**src/rtl/hilo_muldiv_unit.sv**
```systemverilog
// hilo_muldiv_unit
// Multi-cycle multiply/divide engine with the MIPS HI/LO register pair.
// Executes MULT, MULTU, DIV, DIVU (iterative, 33-cycle latency), plus
// MTHI/MTLO and divide-by-zero (written at the accept edge).
// Optional build macro: HILO_FAST_MULT_EN -- when defined, MULT/MULTU use a
// single-cycle 32x32 multiply with MTHI-style timing; division is unchanged.
module hilo_muldiv_unit (
    input  logic        clk,
    input  logic        reset,
    input  logic        start,
    input  logic [4:0]  alu_control,
    input  logic        LO_write_enable,
    input  logic        HI_write_enable,
    input  logic [31:0] op_a,
    input  logic [31:0] op_b,
    output logic        busy,
    output logic        done,
    output logic [31:0] hi,
    output logic [31:0] lo
);

    localparam logic [4:0] OP_MULT  = 5'b10000;
    localparam logic [4:0] OP_MULTU = 5'b10001;
    localparam logic [4:0] OP_DIV   = 5'b10010;
    localparam logic [4:0] OP_DIVU  = 5'b10011;
    localparam logic [4:0] OP_MTLO  = 5'b10101;
    localparam logic [4:0] OP_MTHI  = 5'b10110;

    typedef enum logic [2:0] {
        S_IDLE,
        S_MUL,
        S_DIV,
        S_FIX,
        S_DONE
    } state_t;

    state_t      state_reg;
    logic [4:0]  count_reg;
    logic        busy_reg;
    logic        done_reg;
    logic [31:0] hi_reg;
    logic [31:0] lo_reg;
    // Shared working pair: {product_hi, multiplier/product_lo} for MUL,
    // {remainder, dividend/quotient} for DIV.
    logic [31:0] work_hi_reg;
    logic [31:0] work_lo_reg;
    // Multiplicand magnitude (MUL) or divisor magnitude (DIV).
    logic [31:0] opnd_reg;
    logic        sign_a_reg;
    logic        sign_b_reg;
    logic        is_div_reg;

    // Instruction decode and accept qualification.
    logic        is_mul_code;
    logic        is_div_code;
    logic        is_signed_code;
    logic        legal;
    logic        accept;
    logic        sign_a;
    logic        sign_b;
    logic [31:0] mag_a;
    logic [31:0] mag_b;

    assign is_mul_code    = (alu_control == OP_MULT) || (alu_control == OP_MULTU);
    assign is_div_code    = (alu_control == OP_DIV)  || (alu_control == OP_DIVU);
    assign is_signed_code = (alu_control == OP_MULT) || (alu_control == OP_DIV);
    assign legal  = ((is_mul_code || is_div_code) && HI_write_enable && LO_write_enable)
                 || ((alu_control == OP_MTHI) && HI_write_enable)
                 || ((alu_control == OP_MTLO) && LO_write_enable);
    assign accept = start && !busy_reg && legal;

    // Signs are only meaningful for signed ops; unsigned ops keep raw values.
    assign sign_a = is_signed_code & op_a[31];
    assign sign_b = is_signed_code & op_b[31];
    assign mag_a  = sign_a ? (32'd0 - op_a) : op_a;
    assign mag_b  = sign_b ? (32'd0 - op_b) : op_b;

    // One shift-add multiply step: conditionally add multiplicand, shift right.
    logic [32:0] mul_sum;
    logic [63:0] mul_next;
    assign mul_sum  = {1'b0, work_hi_reg} + (work_lo_reg[0] ? {1'b0, opnd_reg} : 33'd0);
    assign mul_next = {mul_sum, work_lo_reg[31:1]};

    // One restoring-division step: shift in next dividend bit, trial subtract.
    logic [32:0] div_shift;
    logic        div_ge;
    logic [31:0] rem_next;
    logic [31:0] q_next;
    assign div_shift = {work_hi_reg, work_lo_reg[31]};
    assign div_ge    = div_shift >= {1'b0, opnd_reg};
    assign rem_next  = div_ge ? (div_shift[31:0] - opnd_reg) : div_shift[31:0];
    assign q_next    = {work_lo_reg[30:0], div_ge};

`ifdef HILO_FAST_MULT_EN
    // Single-cycle product; extending per signedness makes the low 64 bits
    // of an unsigned 64x64 multiply correct for both MULT and MULTU.
    logic [63:0] fast_a;
    logic [63:0] fast_b;
    logic [63:0] fast_prod;
    assign fast_a    = is_signed_code ? {{32{op_a[31]}}, op_a} : {32'd0, op_a};
    assign fast_b    = is_signed_code ? {{32{op_b[31]}}, op_b} : {32'd0, op_b};
    assign fast_prod = fast_a * fast_b;
`endif

    // Sign correction applied in FIX before the HI/LO write.
    logic [31:0] fix_hi;
    logic [31:0] fix_lo;
    logic [63:0] prod;
    always_comb begin
        prod   = {work_hi_reg, work_lo_reg};
        fix_hi = work_hi_reg;
        fix_lo = work_lo_reg;
        if (is_div_reg) begin
            fix_lo = (sign_a_reg ^ sign_b_reg) ? (32'd0 - work_lo_reg) : work_lo_reg;
            fix_hi = sign_a_reg ? (32'd0 - work_hi_reg) : work_hi_reg;
        end else if (sign_a_reg ^ sign_b_reg) begin
            {fix_hi, fix_lo} = 64'd0 - prod;
        end
    end

    // Control FSM, iteration datapath and HI/LO registers.
    always_ff @(posedge clk) begin
        if (reset) begin
            state_reg   <= S_IDLE;
            count_reg   <= 5'd0;
            busy_reg    <= 1'b0;
            done_reg    <= 1'b0;
            hi_reg      <= 32'd0;
            lo_reg      <= 32'd0;
            work_hi_reg <= 32'd0;
            work_lo_reg <= 32'd0;
            opnd_reg    <= 32'd0;
            sign_a_reg  <= 1'b0;
            sign_b_reg  <= 1'b0;
            is_div_reg  <= 1'b0;
        end else begin
            done_reg <= 1'b0;
            case (state_reg)
                S_IDLE, S_DONE: begin
                    state_reg <= S_IDLE;
                    if (accept) begin
                        if (alu_control == OP_MTHI) begin
                            hi_reg    <= op_a;
                            done_reg  <= 1'b1;
                            state_reg <= S_DONE;
                        end else if (alu_control == OP_MTLO) begin
                            lo_reg    <= op_a;
                            done_reg  <= 1'b1;
                            state_reg <= S_DONE;
                        end else if (is_div_code && (op_b == 32'd0)) begin
                            hi_reg    <= op_a;
                            lo_reg    <= 32'hFFFF_FFFF;
                            done_reg  <= 1'b1;
                            state_reg <= S_DONE;
                        end else if (is_div_code) begin
                            work_hi_reg <= 32'd0;
                            work_lo_reg <= mag_a;
                            opnd_reg    <= mag_b;
                            sign_a_reg  <= sign_a;
                            sign_b_reg  <= sign_b;
                            is_div_reg  <= 1'b1;
                            count_reg   <= 5'd0;
                            busy_reg    <= 1'b1;
                            state_reg   <= S_DIV;
                        end else begin
`ifdef HILO_FAST_MULT_EN
                            hi_reg    <= fast_prod[63:32];
                            lo_reg    <= fast_prod[31:0];
                            done_reg  <= 1'b1;
                            state_reg <= S_DONE;
`else
                            work_hi_reg <= 32'd0;
                            work_lo_reg <= mag_b;
                            opnd_reg    <= mag_a;
                            sign_a_reg  <= sign_a;
                            sign_b_reg  <= sign_b;
                            is_div_reg  <= 1'b0;
                            count_reg   <= 5'd0;
                            busy_reg    <= 1'b1;
                            state_reg   <= S_MUL;
`endif
                        end
                    end
                end
                S_MUL: begin
                    work_hi_reg <= mul_next[63:32];
                    work_lo_reg <= mul_next[31:0];
                    count_reg   <= count_reg + 5'd1;
                    if (count_reg == 5'd31) begin
                        state_reg <= S_FIX;
                    end
                end
                S_DIV: begin
                    work_hi_reg <= rem_next;
                    work_lo_reg <= q_next;
                    count_reg   <= count_reg + 5'd1;
                    if (count_reg == 5'd31) begin
                        state_reg <= S_FIX;
                    end
                end
                S_FIX: begin
                    hi_reg    <= fix_hi;
                    lo_reg    <= fix_lo;
                    busy_reg  <= 1'b0;
                    done_reg  <= 1'b1;
                    state_reg <= S_DONE;
                end
                default: begin
                    state_reg <= S_IDLE;
                end
            endcase
        end
    end

    assign busy = busy_reg;
    assign done = done_reg;
    assign hi   = hi_reg;
    assign lo   = lo_reg;

endmodule

```
**config.mk**
```make
export PLATFORM = ihp-sg13g2
export DESIGN_NAME = hilo_muldiv_unit
export DESIGN_NICKNAME = d
export VERILOG_FILES = /design/src/rtl/hilo_muldiv_unit.sv
export SDC_FILE = /design/constraint.sdc
export NUM_CORES = 1
export LEC_CHECK = 0
export ABC_AREA = 1
export ABC_CLOCK_PERIOD_IN_PS = 3590
export BUFFER_PORTS_ARGS = -buffer_cell sg13g2_buf_4
export CORE_MARGIN = 24
export CORE_UTILIZATION = 40
export CTS_CLUSTER_SIZE = 6
export DETAILED_ROUTE_END_ITERATION = 16
export PLACE_DENSITY = 0.63
export SETUP_SLACK_MARGIN = 0.2
export SYNTH_ARGS = -nofsm -noshare
export SYNTH_HDL_FRONTEND = slang
export SYNTH_SLANG_ARGS = --single-unit
```
**constraint.sdc**
```tcl
create_clock -name clk -period 3.59 [get_ports clk]
set_input_delay 0.718 -clock clk [delete_from_list [all_inputs] [get_ports clk]]
set_output_delay 0.718 -clock clk [all_outputs]
set_load 0.02 [all_outputs]
```
==> results of run 1 <==
## worst max-delay path, delay by kind of cell (launching register included)
family,cells,cell delay [ns]
buf+inv,37,2.70
flops,1,0.21
xor+xnor,1,0.13
simple gates,8,0.80
compound gates,2,0.20
## final cells by class
type                            instances  area, um2  area share, %
Multi-Input combinational cell       1722      16400           42.5
Sequential cell                       173       8480           22.0
Tie cell                              173       1260           3.26
Timing Repair Buffer                  875       9300           24.2
Inverter                              244       1500           3.91
Clock buffer                           49       1500           3.91
Clock inverter                         13       70.8          0.184
## power breakdown
group / internal (W) / switching, W / total [W]
clock: 0.00134 / 0.000702 / 0.00204
combinational: 0.00269 / 0.00304 / 0.00572
sequential: 0.00295 / 0.000229 / 0.00318
## cell usage after synthesis, types with 14 or more instances
master / count / area, um2
a21o_1: 15 / 191
a221oi_1: 46 / 668
nand2_1: 284 / 2060
nand3_1: 117 / 1060
o21ai_1: 273 / 2480
nor2_2: 23 / 250
inv_1: 228 / 1240
xor2_1: 21 / 305
buf_4: 27 / 392
xnor2_1: 92 / 1340
nor2_1: 208 / 1510
a21oi_1: 421 / 3820
buf_1: 150 / 1090
buf_2: 35 / 318
dfrbpq_1: 173 / 8480
nand3b_1: 18 / 229
nor2b_1: 39 / 354
nor3_1: 55 / 499
nand2_2: 14 / 152
nand2b_1: 51 / 463
## per-stage QoR
stage | hold WS, ns | setup TNS [ns] | instances | setup slack (ns) | util (%)
6_report | 0.318 | -37.11 | 3249 | -0.568 | 56.0
5_1_grt | 0.328 | -74.76 | 3249 | -0.757 | 56.0
4_1_cts | 0.313 | 0 | 3168 | 0.137 | 52.7
3_5_place_dp | 0.304 | -28.22 | 2731 | -0.242 | 46.3
3_3_place_gp | 0.301 | -19.24 | 2731 | -0.179 | 46.3
2_1_floorplan | 0.290 | 0 | 2532 | 0.126 | -
## routing by layer
layer | vias to the layer above | GRT usage (%) | share of wire [%]
Metal5 | - | 0 | 0.26
Metal3 | 1364 | 17.8 | 41
Metal1 | 9547 | - | -
Metal4 | 44 | 2.66 | 13
Metal2 | 9071 | 28.2 | 45
## logic make-up after synthesis
| logic type | Yosys count |
|---|---|
| buf+inv | 464 |
| xor+xnor | 113 |
| mux | 2 |
| compound gates | 771 |
| simple gates | 836 |
| flops | 173 |
| other cells | 1 |
## final timing paths
check	endpoint	slack, ns	start	cells after the start
setup / recovery	lo[11]	-0.57	work_lo_reg[2]	48
hold / removal	count_reg[2]	0.32	count_reg[2]	2
setup reg to reg	lo[11]	-0.57	work_lo_reg[2]	48
hold reg to reg	count_reg[2]	0.32	count_reg[2]	2
## repair_timing
item	in CTS	in global routing
setup buffers	375	81
pin swaps	13	97
resized for setup	24	278
endpoints found under the setup margin	74	171
==> flow_metrics.env, run 1 <==
export IMPL_track_usage_pct=11.8
export IMPL_grt_remaining_overflow=0
export IMPL_yosysSeqAreaShare_pct=30.5
export IMPL_timing_final_crit_period_ns=4.16
export IMPL_dpl_hpwl_um=65400
export IMPL_setup_viol=171
export IMPL_rsz0062_at_grt="true"
export IMPL_die_x_um=312
export IMPL_drt_wl_total_um=93400
export IMPL_post_dp_cell_area_mm2=0.0318
export IMPL_die_area_mm2=0.0972
export IMPL_fmax_mhz=240
export IMPL_post_route_period_util_pct=116
export IMPL_ys_seq_elements=173
export IMPL_synthCells=2360
export IMPL_path_clk_slew_ns=0.03
export IMPL_synth_simple_gate_area_share_pct=24.8
export IMPL_synth_warning_count=1
export IMPL_cts_tree="done"
export IMPL_violations="fanout limit, setup timing"
export IMPL_drt_pass1_iterations=5
export IMPL_ant_nets=0
export IMPL_cp_slowest_cell="dfrbpq_2"
export IMPL_cts_buffers=49
export IMPL_slowest_delay_ns=0.21
export IMPL_drv_cap=0
export IMPL_required_ns=3.85
export IMPL_fin_nets=3312
export IMPL_slew_headroom_pct=72.3
export IMPL_routedWlPerCell_um=28.7
export IMPL_antenna_cells=0
export IMPL_total_power_w=0.0109
export IMPL_timing_final_ws_setup_ns=-0.568
export IMPL_drt_iter0_drc=1598
export IMPL_syn_cell_area_mm2=0.0278
export IMPL_syn_avg_cell_area_um2=11.8
export IMPL_critPathMaxFanout=4
export IMPL_fillCellCount=3877
export IMPL_vdd_drop_max_uv=8550
export IMPL_antenna_found_initial=0
export IMPL_synth_compound_area_share_pct=26.4
export IMPL_synth_xor_xnor_area_share_pct=5.90
export IMPL_cts_hold_buffers=0
export IMPL_fanout_violations=1
export IMPL_rows=69
export IMPL_routabilityCongestion=0.545
export IMPL_final_area_mm2=0.0385
export IMPL_cpMostUsedCell="buf_2"
export IMPL_metal4RoutedLength_um=12300
export IMPL_synth_comb_area_leader="compound AO/OA/AOI/OAI gates"
export IMPL_maxSlewViolCount=0
export IMPL_hold_class="flop to flop"
export IMPL_die_height_um=312
export IMPL_layout_commonest_cell="buf_1"
export IMPL_vias_per_cell=6.16
export IMPL_vias=20026
export IMPL_grt_max_degree=17
export IMPL_status="finished, violations left"
export IMPL_drt_metal2_wl_um=42300
export IMPL_portBuffers=139
export IMPL_crit_path_start_kind="flop"
export IMPL_skew_ns=0.0100
export IMPL_hold_violations=0
export IMPL_root_buffer="buf_8"
export IMPL_critical_path_arrival_ns=4.42
export IMPL_tapCellCount=0
export IMPL_grt_first_pass_wirelength_um=132000
export IMPL_worst_slew_pin_slew_ns=0.694
export IMPL_synth_area_mux_share_pct=0.130
export IMPL_ys_types=38
export IMPL_clkLatencyLatePin_ns=0.39
export IMPL_mostFrequentLayoutCells="buf_1 (564), a21oi_1 (376), o21ai_1 (273)"
export IMPL_ys_flop_type="dfrbpq_1"
export IMPL_leakagePower_nw=2150
export IMPL_power_density_mw_per_mm2=284
export IMPL_clock_sinks=173
export IMPL_critPathCaptureType="flop"
export IMPL_first_global_vias=18202
export IMPL_drcViolationCount=0
export IMPL_htreeDepth=5
export IMPL_core_area_mm2=0.0687
export IMPL_io_pins=140
export IMPL_syn_to_final_growth_pct=38.3
export IMPL_cts_buffer_depth=3
export IMPL_start_util_pct=40.5
export IMPL_path_class="flop to flop"
export IMPL_drive_gt1_share_pct=16.3
export IMPL_wl_metal3_um=38500
(Power assumes the default switching activity.)
==> run 2: changes to the inputs <==
ABC_AREA = not set   (was 1)
CTS_CLUSTER_SIZE = not set   (was 6)
==> run 2 against run 1 <==
Compared with the run above: the flow finishes with violations (fanout limit); worst setup slack improved by 1.0 ns; first-iteration DRC count rose by 1.8%; core utilization fell by 9.2 points; total power fell by 43%; critical endpoint is now work_hi_reg[31]; largest power group is now clock.
==> flow_metrics.env, run 2 <==
export IMPL_status="finished, violations left"
export IMPL_violations="fanout limit"
export IMPL_ys_types=35
export IMPL_vdd_drop_max_uv=2930
export IMPL_drt_wl_total_um=88300
export IMPL_critPathMaxFanout=8
export IMPL_slew_headroom_pct=74.6
export IMPL_timing_rr_end="hi[31]"
export IMPL_grt_remaining_overflow=0
export IMPL_cts_tree="done"
export IMPL_drcViolationCount=0
export IMPL_cts_buffers=49
export IMPL_grt_max_degree=17
export IMPL_synthTopCellsByCount="nor2_1 (290), buf_1 (280), nand2_1 (277)"
export IMPL_hold_path_depth=2
export IMPL_syn_avg_cell_area_um2=12.1
export IMPL_dpl_hpwl_um=72500
export IMPL_die_height_um=326
export IMPL_cts_buffer_depth=3
export IMPL_routabilityCongestion=0.563
export IMPL_power_density_mw_per_mm2=178
export IMPL_path_cells="buf_4, nor4_2, nand4_1, nor4_2, nand3_1, or4_1, or3_1, and3_2, nor2_2, buf_8, buf_1, a22oi_1, a21oi_1"
export IMPL_reg2reg_depth=13
export IMPL_hold_class="flop to flop"
export IMPL_fin_nets=2883
export IMPL_routedWlPerCell_um=31.3
export IMPL_leakagePower_nw=2680
export IMPL_root_buffer="buf_16"
export IMPL_drt_metal2_wl_um=40700
export IMPL_synth_most_common_cell="nor2_1"
export IMPL_setup_viol=0
export IMPL_post_route_period_util_pct=87.9
export IMPL_cp_slowest_cell="nand3_1"
export IMPL_ys_seq_elements=173
export IMPL_rr_startpoint="work_lo_reg[0]"
export IMPL_antenna_found_initial=0
export IMPL_fin_tns_setup_ns=0
export IMPL_fillCellCount=4680
export IMPL_synth_top_cell_area_share_pct=27.4
export IMPL_required_ns=3.75
export IMPL_pre_cts_ws_ns=0.170
export IMPL_drive_gt1_share_pct=7.30
export IMPL_crit_path_start_kind="input pin"
export IMPL_hold_end="lo[2]"
export IMPL_worst_slew_pin_slew_ns=0.637
export IMPL_start_util_pct=40.9
export IMPL_cpMostUsedCell="nor4_2"
export IMPL_path_class="input pin to flop"
export IMPL_wl_metal3_um=41600
export IMPL_timing_final_ws_setup_ns=0.435
export IMPL_tapCellCount=0
export IMPL_synth_top_area_cell="dfrbpq_1"
export IMPL_yosysSeqAreaShare_pct=27.4
export IMPL_drt_iter0_drc=1627
export IMPL_synthTopCellsByArea="dfrbpq_1 (27%), xnor2_1 (8.1%), a21oi_1 (7.9%), o21ai_1 (6.8%), nor2_1 (6.8%)"
export IMPL_layout_commonest_cell="nor2_1"
export IMPL_mostFrequentLayoutCells="nor2_1 (290), nand2_1 (277), a21oi_1 (269)"
export IMPL_cts_resized_gates=0
export IMPL_clock_sinks=173
export IMPL_ys_flop_type="dfrbpq_1"
export IMPL_vias=18693
export IMPL_hold_violations=0
export IMPL_synth_warning_count=1
export IMPL_reg2reg_slack_ns=0.55
export IMPL_die_area_mm2=0.106
export IMPL_slowest_delay_ns=0.37
export IMPL_vias_per_cell=6.63
export IMPL_critical_path_arrival_ns=3.32
export IMPL_track_usage_pct=10.7
export IMPL_path_clk_slew_ns=0.02
export IMPL_drt_pass1_iterations=5
export IMPL_drv_cap=0
export IMPL_ant_nets=0
export IMPL_io_pins=140
export IMPL_first_global_vias=18223
export IMPL_antenna_cells=0
export IMPL_cts_setup_buffers=0
export IMPL_clkLatencyLatePin_ns=0.30
export IMPL_cts_hold_buffers=0
export IMPL_core_area_mm2=0.0756
export IMPL_rows=72
export IMPL_syn_cell_area_mm2=0.0310
export IMPL_die_x_um=326
export IMPL_hp_start="lo[2]"
export IMPL_critPathCaptureType="flop"
export IMPL_rsz0062_at_grt="false"
export IMPL_metal4RoutedLength_um=5970
export IMPL_skew_ns=0.0124
export IMPL_synthCells=2557
export IMPL_maxSlewViolCount=0
export IMPL_syn_to_final_growth_pct=14.1
export IMPL_timing_final_crit_period_ns=3.16
export IMPL_grt_first_pass_wirelength_um=132000
export IMPL_fanout_violations=1
export IMPL_htreeDepth=5
export IMPL_portBuffers=139
export IMPL_fmax_mhz=317
==> run 2: worst max-delay path: cells and delay by family <==
family,cells,cell delay (ns)
compound gates,2,0.25
simple gates,8,1.94
buf+inv,3,0.40
==> run 2: metrics by stage <==
stage | util [%] | std cells | power (W) | hold WS, ns | area [um2]
final | 46.7 | 2820 | 0.00628 | 0.298 | 35300
after global placement | 43.7 | 2758 | 0.00346 | 0.286 | 33000
after CTS | 46.7 | 2820 | 0.00628 | 0.299 | 35300
after global routing | 46.7 | 2820 | 0.00647 | 0.310 | 35300
after detailed placement | 43.7 | 2758 | 0.00347 | 0.292 | 33000
after floorplan | - | 2729 | 0.00326 | 0.289 | 32200
==> run 2: worst max-delay path by stage <==
stage	startpoint	end	slack (ns)	cells after the start
finish	op_b[0]	work_hi_reg[31]	0.43	13
global route	work_hi_reg[2]	work_hi_reg[27]	0.27	11
CTS	opnd_reg[2]	work_hi_reg[24]	0.51	13
detailed placement	op_b[0]	work_hi_reg[31]	0.17	13
global placement	op_b[0]	work_hi_reg[30]	0.31	14
floorplan	op_b[0]	work_hi_reg[19]	0.80	18
==> run 2: final cells by class <==
cell class | count | area (um2) | area share [%]
multi-input cells | 1927 | 18900 | 53.6
repair buffers | 382 | 3820 | 10.8
flip-flops and latches | 173 | 8480 | 24.0
inverters | 103 | 561 | 1.59
clock inverters | 13 | 70.8 | 0.200
clock buffers | 49 | 2220 | 6.29
tie cells | 173 | 1260 | 3.55
==> run 2: cell families (layout without fill, tap and decap cells) <==
family          after synthesis  count (layout)  synth area share, %
simple gates                999             999                 27.2
mux                          16              16                0.937
other cells                   1             173               0.0234
flops                       173             173                 27.4
compound gates              678             678                 22.0
xor+xnor                    234             234                 11.0
buf+inv                     456             547                 11.5
==> run 2: where the power goes <==
group / total, W / switching [W] / internal, W
combinational: 0.000771 / 0.000497 / 0.000274
sequential: 0.00270 / 0.0000405 / 0.00266
clock: 0.00281 / 0.000816 / 0.00199
total: 0.00628 / 0.00135 / 0.00492
==> run 2: metal layers <==
| metal | track usage [%] | vias up | share of wire [%] |
|---|---|---|---|
| Metal4 | 0.451 | 8 | 6.8 |
| Metal5 | 0 | - | 0.039 |
| Metal1 | - | 9052 | - |
| Metal2 | 25.1 | 8765 | 46 |
| Metal3 | 18.1 | 868 | 47 |
==> run 3: changes to the inputs <==
CELL_PAD_IN_SITES_DETAIL_PLACEMENT = 1   (was not set)
CELL_PAD_IN_SITES_GLOBAL_PLACEMENT = 1   (was not set)
PLACE_DENSITY = 0.78   (was 0.63)
==> run 3 against run 2 <==
Compared with the run above: non-clock buffer count grew 10; clock-buffer cell count unchanged; sequential power about the same; worst setup slack worse by 0.022 ns; hold slack worse by 0.0091 ns; sequential cell count unchanged; global-route usage rose by 1.0 points; core utilization is 0.10 points higher; critical path depth grew 1; cell area is 0.22% higher; the flow still finishes with violations (fanout limit); total power increased by 0.50%; register-to-register slack lost 0.10 ns.
==> flow_metrics.env, run 3 (synthesis results as in run 2) <==
export IMPL_status="finished, violations left"
export IMPL_violations="fanout limit"
export IMPL_timing_final_ws_setup_ns=0.413
export IMPL_post_route_period_util_pct=88.5
export IMPL_die_x_um=326
export IMPL_fin_tns_setup_ns=0
export IMPL_die_area_mm2=0.106
export IMPL_clkLatencyLatePin_ns=0.30
export IMPL_dpl_hpwl_um=79800
export IMPL_cts_buffer_depth=3
export IMPL_die_height_um=326
export IMPL_ant_nets=0
export IMPL_critical_path_arrival_ns=3.34
export IMPL_p_sw_share_pct=21.9
export IMPL_critPathCaptureType="flop"
export IMPL_cts_buffers=49
export IMPL_grt_first_pass_wirelength_um=145000
export IMPL_hold_class="flop to flop"
export IMPL_drt_wl_total_um=97500
export IMPL_fanout_violations=1
export IMPL_drcViolationCount=0
export IMPL_slew_headroom_pct=71.8
export IMPL_grt_remaining_overflow=0
export IMPL_metal4RoutedLength_um=6170
export IMPL_hold_violations=0
export IMPL_internal_power_w=0.00493
export IMPL_routedWlPerCell_um=34.4
export IMPL_drive_gt1_share_pct=7.28
export IMPL_first_global_vias=19070
export IMPL_skew_ns=0.00882
export IMPL_core_area_mm2=0.0756
export IMPL_pre_cts_ws_ns=0.148
export IMPL_syn_to_final_growth_pct=14.4
export IMPL_path_class="input pin to flop"
export IMPL_clock_sinks=173
export IMPL_mostFrequentLayoutCells="nor2_1 (290), nand2_1 (277), a21oi_1 (270)"
export IMPL_wl_metal3_um=41200
export IMPL_vdd_drop_max_uv=11400
export IMPL_rows=72
export IMPL_top_layer="Metal5"
export IMPL_final_area_mm2=0.0354
export IMPL_critPathMaxFanout=8
export IMPL_drv_cap=0
export IMPL_portBuffers=139
export IMPL_antenna_found_initial=0
export IMPL_pwr_share_comb_pct=12.8
export IMPL_worst_slew_pin_slew_ns=0.708
export IMPL_maxSlewViolCount=0
export IMPL_leakagePower_nw=2400
export IMPL_track_usage_pct=11.8
export IMPL_vias_per_cell=6.77
export IMPL_clkPwrFrac_pct=44.4
export IMPL_power_density_mw_per_mm2=178
export IMPL_layout_commonest_cell="nor2_1"
export IMPL_vias=19172
export IMPL_post_dp_cell_area_mm2=0.0331
export IMPL_drt_metal2_wl_um=50100
export IMPL_p_seq_share_pct=42.8
export IMPL_fin_nets=2893
export IMPL_cts_tree="done"
export IMPL_p_sw_w=0.00138
export IMPL_tapCellCount=0
export IMPL_antenna_cells=0
export IMPL_setup_viol=0
export IMPL_start_util_pct=40.9
export IMPL_hold_path_depth=2
export IMPL_htreeDepth=5
export IMPL_fmax_mhz=315
export IMPL_path_clk_slew_ns=0.02
export IMPL_cts_setup_buffers=0
export IMPL_io_pins=140
export IMPL_required_ns=3.75
export IMPL_crit_path_start_kind="input pin"
export IMPL_timing_final_crit_period_ns=3.18
export IMPL_drt_iter0_drc=1543
export IMPL_routabilityCongestion=0.538
export IMPL_reg2reg_depth=12
export IMPL_grt_max_degree=17
export IMPL_rsz0062_at_grt="true"
export IMPL_root_buffer="buf_16"
export IMPL_drt_pass1_iterations=5
==> run 3: changes by cell type in the layout (fill, tap and decap cells not counted), sizes merged <==
cell / change
buf: +10
==> run 3: what timing repair did <==
action	CTS	global route
resized for setup	0	1
setup endpoints to repair	0	2
hold buffers	0	0
==> run 3: layout make-up <==
class / count / area [um2]
Fill cell: 5628 / 40200
Multi-Input combinational cell: 1927 / 18900
Sequential cell: 173 / 8480
Timing Repair Buffer: 392 / 3900
Clock buffer: 49 / 2220
Tie cell: 173 / 1260
Inverter: 103 / 561
Clock inverter: 13 / 70.8
==> run 3: routing by layer <==
layer,vias up,global-route usage (%)
Metal4,6,0.498
Metal1,9086,-
Metal3,769,17.6
Metal2,9311,30.2
Metal5,-,0
==> run 3: final timing paths <==
| check | startpoint | slack, ns | endpoint |
|---|---|---|---|
| setup / recovery | op_b[0] | 0.41 | work_hi_reg[8] |
| setup reg to reg | work_lo_reg[0] | 0.45 | hi[14] |
| hold reg to reg | lo[3] | 0.29 | lo[3] |
| hold / removal | lo[3] | 0.29 | lo[3] |
==> run 3: critical path, stage by stage <==
cell	delay, ns
buf_4	0.08
nor4_2	0.25
nand4_1	0.28
nor4_2	0.31
nand3_1	0.21
or4_1	0.32
or3_1	0.24
and3_2	0.15
nor2_2	0.11
buf_8	0.14
buf_1	0.13
buf_2	0.17
a22oi_1	0.10
a21oi_1	0.11
==> run 3: power groups by stage <==
stage               combinational (W)  clock [W]  sequential (W)
global placement             0.000757          0         0.00272
finish                       0.000807    0.00280         0.00270
CTS                          0.000789    0.00281         0.00270
floorplan                    0.000575          0         0.00269
detailed placement           0.000780          0         0.00272
global route                 0.000878    0.00290         0.00270
==> run 3: stage by stage <==
| step | power, W | hold slack (ns) | cells | utilization [%] |
|---|---|---|---|---|
| 3_5_place_dp | 0.00350 | 0.290 | 2768 | 43.8 |
| 3_3_place_gp | 0.00348 | 0.287 | 2768 | 43.8 |
| 5_1_grt | 0.00649 | 0.316 | 2830 | 46.8 |
| 4_1_cts | 0.00630 | 0.298 | 2830 | 46.8 |
| 6_report | 0.00631 | 0.289 | 2830 | 46.8 |
| 2_1_floorplan | 0.00326 | 0.289 | 2729 | - |
